`config.mk`:
```
export PLATFORM = ihp-sg13g2
export DESIGN_NAME = riscv_pc
export DESIGN_NICKNAME = d
export VERILOG_FILES = /design/src/rtl/riscv_pc.sv
export SDC_FILE = /design/constraint.sdc
export NUM_CORES = 1
export LEC_CHECK = 0
export BUFFER_PORTS_ARGS = -buffer_cell sg13g2_buf_4
export CORE_MARGIN = 20
export CORE_UTILIZATION = 55
export DETAILED_ROUTE_END_ITERATION = 16
export PLACE_DENSITY_LB_ADDON = 0.3
export REMOVE_ABC_BUFFERS = 1
export SETUP_SLACK_MARGIN = 0.5
export SYNTH_ARGS = -nofsm -noshare
export SYNTH_HDL_FRONTEND = slang
export SYNTH_SLANG_ARGS = --single-unit
```
`constraint.sdc`:
```
create_clock -name clk -period 2.8 [get_ports clk]
set_input_delay 0.28 -clock clk [delete_from_list [all_inputs] [get_ports clk]]
set_output_delay 0.28 -clock clk [all_outputs]
set_load 0.02 [all_outputs]
```
`src/rtl/riscv_pc.sv`:
```
// rtl/riscv_pc.sv - RV32I program-counter register (optional RISCV_PC_ALIGN_CHECK_EN adds pcMisaligned)
module riscv_pc #(
   parameter logic [31:0] RESET_VECTOR = 32'h0000_0000
) (
   input  logic        clk,
   input  logic        rst,
   input  logic        pcEn,
   input  logic        pcSrc,
   input  logic [31:0] offset,
   output logic [31:0] pcOutput,
`ifdef RISCV_PC_ALIGN_CHECK_EN
   output logic        pcMisaligned,
`endif
   output logic [31:0] pcPlus4
);

   logic [31:0] r_pc;
   logic [31:0] w_seq_pc;
   logic [31:0] w_target_pc;
   logic [31:0] w_step_pc;
   logic [31:0] w_load_pc;

   // Both candidate addresses are always computed; the select is a true mux,
   // so an unknown offset cannot leak into the PC when the sequential path is chosen.
   always_comb begin
      w_seq_pc    = r_pc + 32'd4;
      w_target_pc = r_pc + offset;
      w_step_pc   = pcSrc ? w_target_pc : w_seq_pc;
      w_load_pc   = rst ? RESET_VECTOR : w_step_pc;
   end

   // PC register: reset has priority over enable; disabled cycles hold the value.
   always_ff @(posedge clk) begin
      if (rst) begin
         r_pc <= RESET_VECTOR;
      end else if (pcEn) begin
         r_pc <= w_step_pc;
      end
   end

   assign pcOutput = r_pc;
   assign pcPlus4  = w_seq_pc;

`ifdef RISCV_PC_ALIGN_CHECK_EN
   logic r_misaligned;

   // Alignment flag tracks the value loaded into the PC; trapping is left to later stages.
   always_ff @(posedge clk) begin
      if (rst || pcEn) begin
         r_misaligned <= (w_load_pc[1:0] != 2'b00);
      end
   end

   assign pcMisaligned = r_misaligned;
`else
   logic w_unused_load;
   assign w_unused_load = ^w_load_pc;
`endif

endmodule

```
---- Word level (Yosys, flattened, before mapping) ----
Index checks and enable logic that the tools add are counted.
operators by class
  $add $sub $neg .......................... 2
  multiplexer cells ....................... 1
operators by type and width
  operator                                                          number
  32-bit by 3-bit adder with 32-bit output (second input constant)  1
  32-bit adder                                                      1
  32-bit 2-to-1 mux                                                 1
storage, ports and cells
  register bits after elaboration ......... 32
  input port bits ......................... 36
  output and inout bits ................... 64
  word-level logic and storage cells ...... 4

---- Longest topological paths before layout ----
Gate-level depths: netlist of run 1.
  depth after elaboration ................. 2
  gate-level depth with buffers ........... 16
  mapped depth without buffers ............ 12

---- Worst setup path before layout of run 1 ----
OpenSTA, ideal clock, no wires.
  kind .................................... register -> output
  start point ............................. register r_pc[5] (netlist: pcOutput[5])
  end point ............................... output port pcPlus4[31]
  arrival ................................. 2126 ps
  data required time ...................... 2520 ps
  setup slack ............................. 394 ps
  cell stages (with the launch flop) ...... 14
  buffers on the path ..................... 4
  path through ............................ dfrbpq_1 buf_16 and4_1 buf_8 nand4_1 nor4_2 nand3_1 or2_1 buf_4 nor4_2 and3_1 buf_8 nand3_1 xnor2_1
on the way
  cells in the longest elaborated chain, start to end .. 1
RTL lines
  item                                      RTL line  text
  from (decl)                               17        logic [31:0] r_pc;
  from (signal assigned)                    37        r_pc <= w_step_pc;
  32-bit by 3-bit adder with 32-bit output  26        w_seq_pc = r_pc + 32'd4;
  to (decl)                                 14        output logic [31:0] pcPlus4
No other way between the ends.

---- Worst setup path after layout of run 1 ----
  start point ............................. register r_pc[5] (netlist: pcOutput[5])
  end point ............................... output port pcPlus4[21]
The elaborated chain is that of the path after synthesis.

==> impl_metrics.tcl, run 1 <==
set metrics [dict create \
    cts_made_buffers 9 \
    hp-class "in2reg" \
    gp_congestion 0.526 \
    drive_gt1_frac 0.196 \
    period_minus_slack_ps 2360 \
    holdWs_ps 218 \
    grt_max_degree 9 \
    skew_ps 12.6 \
    synthTopCellsByArea "dfrbpq_1, xnor2_1, nor2_1, buf_8, a21oi_1" \
    metal2_usage 0.250 \
    grtUsageTotal 0.0988 \
    die_w_um 158 \
    synth.avg_cell_area_um2 12.5 \
    drt_wl_total_mm 18.8 \
    leakage_nw 295 \
    drt-pass1-iter-count 5 \
    arrival_ps 2080 \
    diodes 0 \
    drc 0 \
    maxCapViolations 0 \
    fp.dieH_um 158 \
    fp.coreArea_mm2 0.0133 \
    io_buffers 99 \
    outcome "finished, final reports clean" \
    pin_count 100 \
    vias 4773 \
    grt_pass1_wl_mm 28.7 \
    netlist_instances 615 \
    cts_root_buf "buf_4" \
    critPathSlowestCell "dfrbpq_1" \
    ys_seq_area_frac 0.205 \
    grt_setup_unrepaired "true" \
    placedCellCount 729 \
    overflow 0 \
    fmax_mhz 424 \
    cp_max_fo 2 \
    grt_pass1_vias 4563 \
    multiInputGateArea_mm2 0.00515 \
    htree_levels 3 \
    crit_buf_inv 11 \
    syn_to_final_growth_pct 24.6 \
    ys_ff_latch 32 \
    critPathLaunchType "flop" \
    crit_start "pcOutput[5]" \
    drtIter0Drc 303 \
    ant_nets 0 \
    viasPerCell 5.97 \
    hold_start "rst" \
    criticalPathCategory "reg2out" \
    rr_startpoint "pcOutput[9]" \
    clockBufferDepth 2 \
    syn-cell-area_mm2 0.00766 \
    critPathTopFamily "buffers and inverters" \
    fin_tns_setup_ps 0 \
    synth_top_area_frac 0.205 \
    clock-sinks 32 \
    synth_top_cell_by_area "dfrbpq_1" \
    fin_nets 837 \
    post_drt_wl_per_cell_um 23.6 \
    top_usage_layer "Metal2" \
    slew-limit-headroom 0.893 \
    fill_cells 685 \
    seq_area_mm2 0.00158 \
    post-route-period-util 0.842 \
    clk_latency_ps 240 \
    path_cells "and4_1, nand4_1, nor4_2, nand3_1, buf_1, buf_1, buf_2, buf_1, buf_1, buf_1, buf_1, buf_1, buf_1, buf_2, xnor2_1, buf_4" \
    setup_violations 0 \
    end_kind "primary output" \
    critPathRequiredTime_ps 2520 \
    finalNonFillerCells 799 \
    irDropWorstVdd_mv 4.05 \
    path_clk_slew_ps 50 \
    cp_common_cell "buf_1" \
    row_count 30 \
    use_metal4 0.00519 \
    yosys_warnings 1 \
    powerDensity_mw_per_mm2 155 \
    largest_register_ffs 32 \
    grt_use_metal3 0.152 \
    max_slew.worst_pin.slew_ps 268 \
    dp_hpwl_mm 14.4 \
    drv_fanout 0 \
    finalHoldViolCount 0 \
    die_area_mm2 0.0250 \
    n_tap_cell 0 \
    start_util 0.575 \
    critical-path-max-stage-delay_ps 200 \
    synth_cell_type_count 34 \
    drv_slew 0 \
    antenna_found_initial 0 \
    cts_tree "done" \
]
## cell type report
type	count	share of cell area
Sequential cell	32	0.166
Clock buffer	9	0.0137
Timing Repair Buffer	199	0.236
Inverter	37	0.0213
Tie cell	32	0.0243
Multi-Input combinational cell	490	0.539
## routing by layer
metal	share of wire	vias to the layer above	wire [µm]
Metal1	-	2419	-
Metal2	0.51	2144	9650
Metal3	0.42	208	7900
Metal4	0.068	2	1280
Metal5	0.00042	-	8
## worst reg2reg max path, delay by kind of cell (launching register included)
family,cells,stage delay (ps)
mux,1,170
compound gates,7,1100
buf+inv,2,170
xor+xnor,1,150
simple gates,3,420
flops,1,200
## synthesized netlist by cell type
cell type  instances
nand2_1           55
nor3_1            17
buf_1             20
a21oi_2            2
nor4_2             2
nand3_1           18
buf_2              8
and2_1            19
o21ai_1           46
nand3b_1           6
and4_2             1
nand2b_1           5
buf_8             25
inv_2              1
nand4_1            9
and3_1             6
dfrbpq_1          32
buf_16             1
tiehi              1
buf_4              1
a221oi_1           8
nor2_1            91
mux2_1            10
a21oi_1           47
xor2_1            26
or2_1             13
a22oi_1           13
inv_1             36
or3_1              8
a21o_1             8
nor2b_1            5
xnor2_1           58
nor4_1             9
and4_1             8
## per-stage QoR
stage                     instance area [µm²]   util  total power, mW  setup slack, ps
after floorplan                          7020      -            0.976              453
after detailed placement                 8740  0.655             1.19              263
final                                    9550  0.716             1.48              443
after CTS                                9080  0.681             1.45              505
after global placement                   8740  0.655             1.18              374
after global routing                     9550  0.716             1.55              288
## report_power, final
part / switching, mW / total [mW] / internal, mW
combinational: 0.288 / 0.530 / 0.242
clock: 0.133 / 0.251 / 0.118
sequential: 0.0330 / 0.701 / 0.668
## kinds of logic (layout without fill, tap and decap cells)
| group | Yosys count | after routing | synth area share |
|---|---|---|---|
| simple gates | 272 | 272 | 0.311 |
| compound gates | 124 | 124 | 0.161 |
| buf+inv | 92 | 245 | 0.140 |
| xor+xnor | 84 | 84 | 0.159 |
| flops | 32 | 32 | 0.205 |
| mux | 10 | 10 | 0.0237 |
| other cells | 1 | 32 | 0.000947 |
## repair_timing
action	4_1_cts	5_1_grt
hold buffers	0	0
pin swaps	9	29
endpoints found under the setup margin	19	23
setup buffers	20	41
resized for setup	12	38
## path summary, 6_finish.rpt
check | end | slack (ps) | cells after the start
worst max-delay path | pcPlus4[21] | 440 | 16
worst min-delay path | pcOutput[30] | 220 | 2
worst max register to register | pcOutput[28] | 460 | 14
worst min register to register | pcOutput[23] | 370 | 2
## cell usage in the layout, fill, tap and decap left out, types with 9 or more instances in the layout
master,netlist,final
nand4_1,9,9
inv_1,36,36
nand2_1,55,52
xor2_1,26,26
mux2_1,10,10
nor2_1,91,89
nor3_1,17,13
xnor2_1,58,58
a21oi_1,47,45
and2_1,19,19
or2_1,13,13
tiehi,1,32
o21ai_1,46,46
nand3_1,18,18
dfrbpq_1,32,24
buf_4,1,114
a22oi_1,13,13
buf_1,20,84
No activity file was read; power rests on OpenSTA's default activity.
==> run 2: changes to the inputs <==
==> constraint.sdc (replaced) <==
create_clock -name clk -period 2.3 [get_ports clk]
set_input_delay 0.23 -clock clk [delete_from_list [all_inputs] [get_ports clk]]
set_output_delay 0.23 -clock clk [all_outputs]
set_load 0.02 [all_outputs]
==> impl_metrics.tcl, run 2 (synthesized netlist as in run 1, its figures left out) <==
set metrics [dict create \
    outcome "complete, but fails checks" \
    violations "negative setup slack" \
    drc 0 \
    critPathLaunchType "flop" \
    cts_made_buffers 9 \
    dpl_worst_slack_ps 25.2 \
    drv_fanout 0 \
    power_frac_clock 0.159 \
    clock-sinks 32 \
    grt_setup_unrepaired "true" \
    cp_max_fo 7 \
    diodes 0 \
    cts_root_buf "buf_4" \
    grtUsageTotal 0.106 \
    grt_pass1_vias 4838 \
    setup_violations 6 \
    die_area_mm2 0.0250 \
    pwr-share-comb 0.386 \
    fin_util 0.777 \
    finalHoldViolCount 0 \
    max_slew.worst_pin.slew_ps 256 \
    pin_count 100 \
    swShare 0.310 \
    drv_slew 0 \
    post_drt_wl_per_cell_um 24.4 \
    clk_latency_ps 230 \
    rr_startpoint "pcOutput[2]" \
    gp_congestion 0.534 \
    fin_ws_ps -125 \
    grt_pass1_wl_mm 30.6 \
    criticalPathCategory "reg2reg" \
    placedCellCount 745 \
    p_seq_frac 0.455 \
    cts_tree "done" \
    holdWs_ps 182 \
    arrival_ps 2510 \
    antenna_found_initial 0 \
    post-route-period-util 1.05 \
    htree_levels 3 \
    overflow 0 \
    hold_start "rst" \
    clockBufferDepth 2 \
    syn_to_final_growth_pct 35.2 \
    period_minus_slack_ps 2430 \
    largest_register_ffs 32 \
    critPathRequiredTime_ps 2390 \
    end_kind "flop" \
    stdcell_area_mm2 0.0104 \
    start_util 0.575 \
    irDropWorstVdd_mv 3.33 \
    ctsHoldBuffers 0 \
    finalNonFillerCells 870 \
    fin_nets 908 \
    drt_wl_total_mm 21.2 \
    maxCapViolations 0 \
    ant_nets 0 \
    viasPerCell 6.15 \
    hp-class "in2reg" \
    vias 5350 \
    leakage_nw 270 \
    p_sw_mw 0.585 \
    fmax_mhz 412 \
    die_w_um 158 \
    dp_hpwl_mm 14.3 \
    drt-pass1-iter-count 6 \
    powerDensity_mw_per_mm2 182 \
    grt_max_degree 9 \
    fin_tns_setup_ps -415 \
    fp.dieH_um 158 \
    fp.coreArea_mm2 0.0133 \
    drive_gt1_frac 0.236 \
    row_count 30 \
    placed_cell_area_mm2 0.00887 \
    p_int_mw 1.30 \
    n_tap_cell 0 \
    layout_common_cells "buf_1, buf_4, nor2_1" \
    final_common_cell "buf_1" \
    finalPower_mw 1.88 \
    io_buffers 99 \
    slew-limit-headroom 0.898 \
    crit_start "pcOutput[2]" \
    drtIter0Drc 533 \
    skew_ps 9.08 \
    path_clk_slew_ps 40 \
]
-- run 2: changes by cell type in the layout (fill, tap and decap cells not counted), moves of 8 or more --
cell	change
a21oi_2	+11
buf_2	+12
nand2_2	+8
buf_1	+58
nor2_2	+9
nand2_1	-8
nor2_1	-9
a21oi_1	-11
-- run 2: timing repair --
| item | 4_1_cts | 5_1_grt |
|---|---|---|
| setup buffers | 84 | 32 |
| pin swaps | 51 | 48 |
| endpoints found under the setup margin | 38 | 46 |
| resized for setup | 61 | 39 |
-- run 2: path summary, 6_finish.rpt --
path / endpoint / slack [ps] / depth (start not counted)
worst max-delay path: pcOutput[4] / -130 / 25
worst min-delay path: pcOutput[20] / 180 / 2
worst max register to register: pcOutput[4] / -130 / 25
worst min register to register: pcOutput[7] / 350 / 2
-- run 2: power groups by stage --
stage | combinational, mW | sequential (mW) | clock (mW)
2_1_floorplan | 0.293 | 0.894 | 0
3_3_place_gp | 0.587 | 0.858 | 0
3_5_place_dp | 0.601 | 0.860 | 0
4_1_cts | 0.668 | 0.853 | 0.306
5_1_grt | 0.783 | 0.861 | 0.328
6_report | 0.728 | 0.856 | 0.299
-- run 2: final cells by class --
type	count	area, µm²
multi-input combinational	490	5280
fill	568	2970
timing repair buffer	270	2930
sequential	32	1590
tie	32	232
inverter	37	205
clock buffer	9	131
-- run 2: per-layer routing --
metal	up-vias	GRT usage	routed length, µm
Metal2	2377	0.278	10600
Metal5	-	0	21
Metal3	409	0.154	8460
Metal1	2558	-	-
Metal4	6	0.00761	2180
-- run 2: worst max-delay path, cell delays in order (launching register included) --
cell and delay, ps:
dfrbpq_2 200, buf_8 80, buf_16 70, buf_16 70
a221oi_1 160, a221oi_1 100, buf_1 100, o21ai_1 110
buf_1 100, buf_1 70, buf_1 70, buf_1 60
buf_1 70, buf_1 70, buf_1 60, buf_1 60
buf_1 70, buf_1 80, buf_1 70, buf_1 70
buf_1 70, xnor2_1 90, a21oi_1 80, nor2_1 90
xnor2_1 80, nor2_1 100
==> run 3: changes to the inputs <==
--- a/config.mk
+++ b/config.mk
@@ -5,6 +5,7 @@
 export SDC_FILE = /design/constraint.sdc
 export NUM_CORES = 1
 export LEC_CHECK = 0
+export ABC_AREA = 1
 export BUFFER_PORTS_ARGS = -buffer_cell sg13g2_buf_4
 export CORE_MARGIN = 20
 export CORE_UTILIZATION = 55
==> impl_metrics.tcl, run 3 <==
set metrics [dict create \
    outcome "aborted with a tool error" \
    stop_stage "global routing" \
    error "[ERROR DPL-0033] detailed placement checks failed during check placement." \
    syn-cell-area_mm2 0.00621 \
    row_count 27 \
    cts_root_buf "buf_4" \
    grt-worst-endpoint "pcPlus4[8]" \
    cts_made_buffers 9 \
    dp_hpwl_mm 13.5 \
    synth.avg_cell_area_um2 10.8 \
    netlist_instances 575 \
    htree_levels 3 \
    gp_congestion 0.537 \
    grt_max_degree 9 \
    synthTopCellsByArea "dfrbpq_1, nand2_1, a21oi_1, inv_1, xnor2_1" \
    die_w_um 146 \
    synth_cell_type_count 22 \
    synth_top_area_frac 0.252 \
    synth_top_cell_by_area "dfrbpq_1" \
    clockBufferDepth 2 \
    fp.dieH_um 146 \
    yosys-top-cells-count "nand2_1, inv_1, a21oi_1, nand2b_1, nor2_1" \
    synth_most_common_cell "nand2_1" \
    ys.flop_type "dfrbpq_1" \
    start_util 0.573 \
    antenna_found_initial 0 \
    ys_ff_latch 32 \
    io_buffers 99 \
    yosys_warnings 1 \
    worst-ep-kind "output port" \
    ys_seq_area_frac 0.252 \
    ctsHoldBuffers 0 \
    pin_count 100 \
    clock-sinks 32 \
]
==> run 3: cells by family after synthesis <==
logic type	count (synthesis)	share of synthesized area
XOR/XNOR	35	0.0818
AO/OA/AOI/OAI	113	0.184
AND/OR/NAND/NOR	286	0.377
buffers and inverters	108	0.103
flip-flops	32	0.252
other	1	0.00117
==> run 3: per-stage QoR <==
| step | worst slack [ps] | hold slack [ps] | cells | instance area (µm²) |
|---|---|---|---|---|
| after floorplan | -672 | 280 | 589 | 6310 |
| after global placement | -537 | 321 | 807 | 8610 |
| after detailed placement | -675 | 332 | 807 | 8610 |
| after CTS | -775 | 127 | 1007 | 10200 |
==> run 3: timing repair <==
item                                    CTS
setup buffers                           191
pin swaps                                12
cloned                                    0
endpoints found under the setup margin   36
resized for setup                        12
==> run 4: changes to the inputs <==
--- a/config.mk
+++ b/config.mk
@@ -8,11 +8,10 @@
 export ABC_AREA = 1
 export BUFFER_PORTS_ARGS = -buffer_cell sg13g2_buf_4
 export CORE_MARGIN = 20
-export CORE_UTILIZATION = 55
+export CORE_UTILIZATION = 40
 export DETAILED_ROUTE_END_ITERATION = 16
-export PLACE_DENSITY_LB_ADDON = 0.3
+export PLACE_DENSITY_LB_ADDON = 0.15
 export REMOVE_ABC_BUFFERS = 1
-export SETUP_SLACK_MARGIN = 0.5
 export SYNTH_ARGS = -nofsm -noshare
 export SYNTH_HDL_FRONTEND = slang
 export SYNTH_SLANG_ARGS = --single-unit
==> impl_metrics.tcl, run 4 <==
set metrics [dict create \
    ant_nets 0 \
    final_common_cell "buf_1" \
    diodes 0 \
    vias 5044 \
    critPathTopFamily "simple AND/OR/NAND/NOR gates" \
    layout_common_cells "buf_1, nand2_1, buf_4" \
    cts_made_buffers 9 \
    start_util 0.413 \
    netlist_instances 575 \
    placedCellCount 814 \
    clockBufferDepth 2 \
    drv_fanout 0 \
    cts_tree "done" \
    maxCapViolations 0 \
    largest_register_ffs 32 \
    n_tap_cell 0 \
    critical-path-max-stage-delay_ps 200 \
    ys_seq_area_frac 0.252 \
    critPathLaunchType "flop" \
    synth_comb_area_leader "simple AND/OR/NAND/NOR gates" \
    critPathRequiredTime_ps 2070 \
    synth_top_cell_by_area "dfrbpq_1" \
    route.metal3.wl_mm 7.06 \
    die_area_mm2 0.0271 \
    drt_wl_total_mm 19.4 \
    skew_ps 8.64 \
    synth_compound_area_frac 0.184 \
    row_count 32 \
    htree_levels 3 \
    setup_violations 30 \
    yosys-top-cells-count "nand2_1, inv_1, a21oi_1, nand2b_1, nor2_1" \
    ys_ff_latch 32 \
    violations "negative setup slack" \
    grtUsageTotal 0.105 \
    cts_root_buf "buf_4" \
    wl_metal4_mm 1.70 \
    stdcell_area_mm2 0.0101 \
    fp.coreArea_mm2 0.0150 \
    grt_pass1_wl_mm 32.5 \
    clock-sinks 32 \
    die_w_um 165 \
    antenna_found_initial 0 \
    critPathSlowestCell "dfrbpq_2" \
    syn_to_final_growth_pct 63.4 \
    viasPerCell 5.12 \
    synthMuxAreaShare 0 \
    finalHoldViolCount 0 \
    slew-limit-headroom 0.907 \
    placed_cell_area_mm2 0.00866 \
    synthSimpleGateAreaFrac 0.377 \
    synth.avg_cell_area_um2 10.8 \
    top_layer "Metal5" \
    dp_hpwl_mm 12.9 \
    crit_buf_inv 12 \
    ctsHoldBuffers 0 \
    drive_gt1_frac 0.176 \
    grt_pass1_vias 5118 \
    fin_ws_ps -1000 \
    drtIter0Drc 351 \
    period_minus_slack_ps 3300 \
    arrival_ps 3070 \
    finalNonFillerCells 986 \
    cp_max_fo 3 \
    io_buffers 99 \
    clk_latency_ps 230 \
    synthTopCellsByArea "dfrbpq_1, nand2_1, a21oi_1, inv_1, xnor2_1" \
    irDropWorstVdd_mv 3.38 \
    grt_max_degree 9 \
    gp_congestion 0.534 \
    yosys_warnings 1 \
    powerDensity_mw_per_mm2 173 \
    synth_top_area_frac 0.252 \
    pin_count 100 \
    finalPower_mw 1.76 \
    max_slew.worst_pin.slew_ps 234 \
    criticalPathCategory "reg2out" \
    ys.flop_type "dfrbpq_1" \
    path_clk_slew_ps 50 \
    fp.dieH_um 165 \
    hp-class "in2reg" \
    outcome "complete, but fails checks" \
    holdWs_ps 130 \
    post_drt_wl_per_cell_um 19.7 \
    grt_setup_unrepaired "true" \
    syn-cell-area_mm2 0.00621 \
    overflow 0 \
    drc 0 \
    leakage_nw 365 \
    drt-pass1-iter-count 5 \
    end_kind "primary output" \
    drv_slew 0 \
    synth_xor_area_frac 0.0818 \
    fmax_mhz 303 \
    post-route-period-util 1.43 \
    synth_most_common_cell "nand2_1" \
    fin_util 0.674 \
    drt-metal2-wl_mm 10.6 \
    fin_nets 1024 \
    synth_cell_type_count 22 \
]
## run 4: cell counts after synthesis
Identical to the previous run, type by type.
## run 4: cells by family (layout without fill, tap and decap cells)
| group | after synthesis | count (layout) |
|---|---|---|
| buf+inv | 108 | 488 |
| simple gates | 286 | 286 |
| flops | 32 | 32 |
| other cells | 1 | 32 |
| xor+xnor | 35 | 35 |
| compound gates | 113 | 113 |
## run 4: metrics by stage
stage                     setup TNS [ps]  worst slack, ps
after floorplan                    -6510             -672
after CTS                         -20120             -772
after detailed placement           -7790             -670
after global routing              -26540            -1280
final                             -17550            -1000
after global placement             -6610             -580
## run 4: layout make-up
class / count / area [µm²]
sequential: 32 / 1570
multi-input combinational: 434 / 4060
fill: 836 / 4900
tie: 32 / 232
timing repair buffer: 388 / 3630
inverter: 91 / 519
clock buffer: 9 / 131
## run 4: final timing paths
| check | depth (start not counted) | start | slack (ps) | endpoint |
|---|---|---|---|---|
| max reg2reg | 38 | pcOutput[2] | -990 | pcOutput[16] |
| max | 35 | pcOutput[2] | -1000 | pcPlus4[31] |
| min reg2reg | 2 | pcOutput[19] | 350 | pcOutput[19] |
| min | 2 | rst | 130 | pcOutput[29] |
## run 4: layer usage
layer   vias up  GRT usage
Metal1     2605          -
Metal2     2192      0.299
Metal3      242      0.132
Metal4        5     0.0119
Metal5        -          0
## run 4: power by group
part / total (mW) / switching (mW) / internal [mW]
Sequential: 0.824 / 0.0248 / 0.799
Clock: 0.299 / 0.155 / 0.143
Combinational: 0.636 / 0.333 / 0.302
## run 4: repair_timing
item	in CTS	in global routing
pin swaps	9	28
resized for setup	11	28
setup endpoints to repair	23	44
setup buffers	247	61
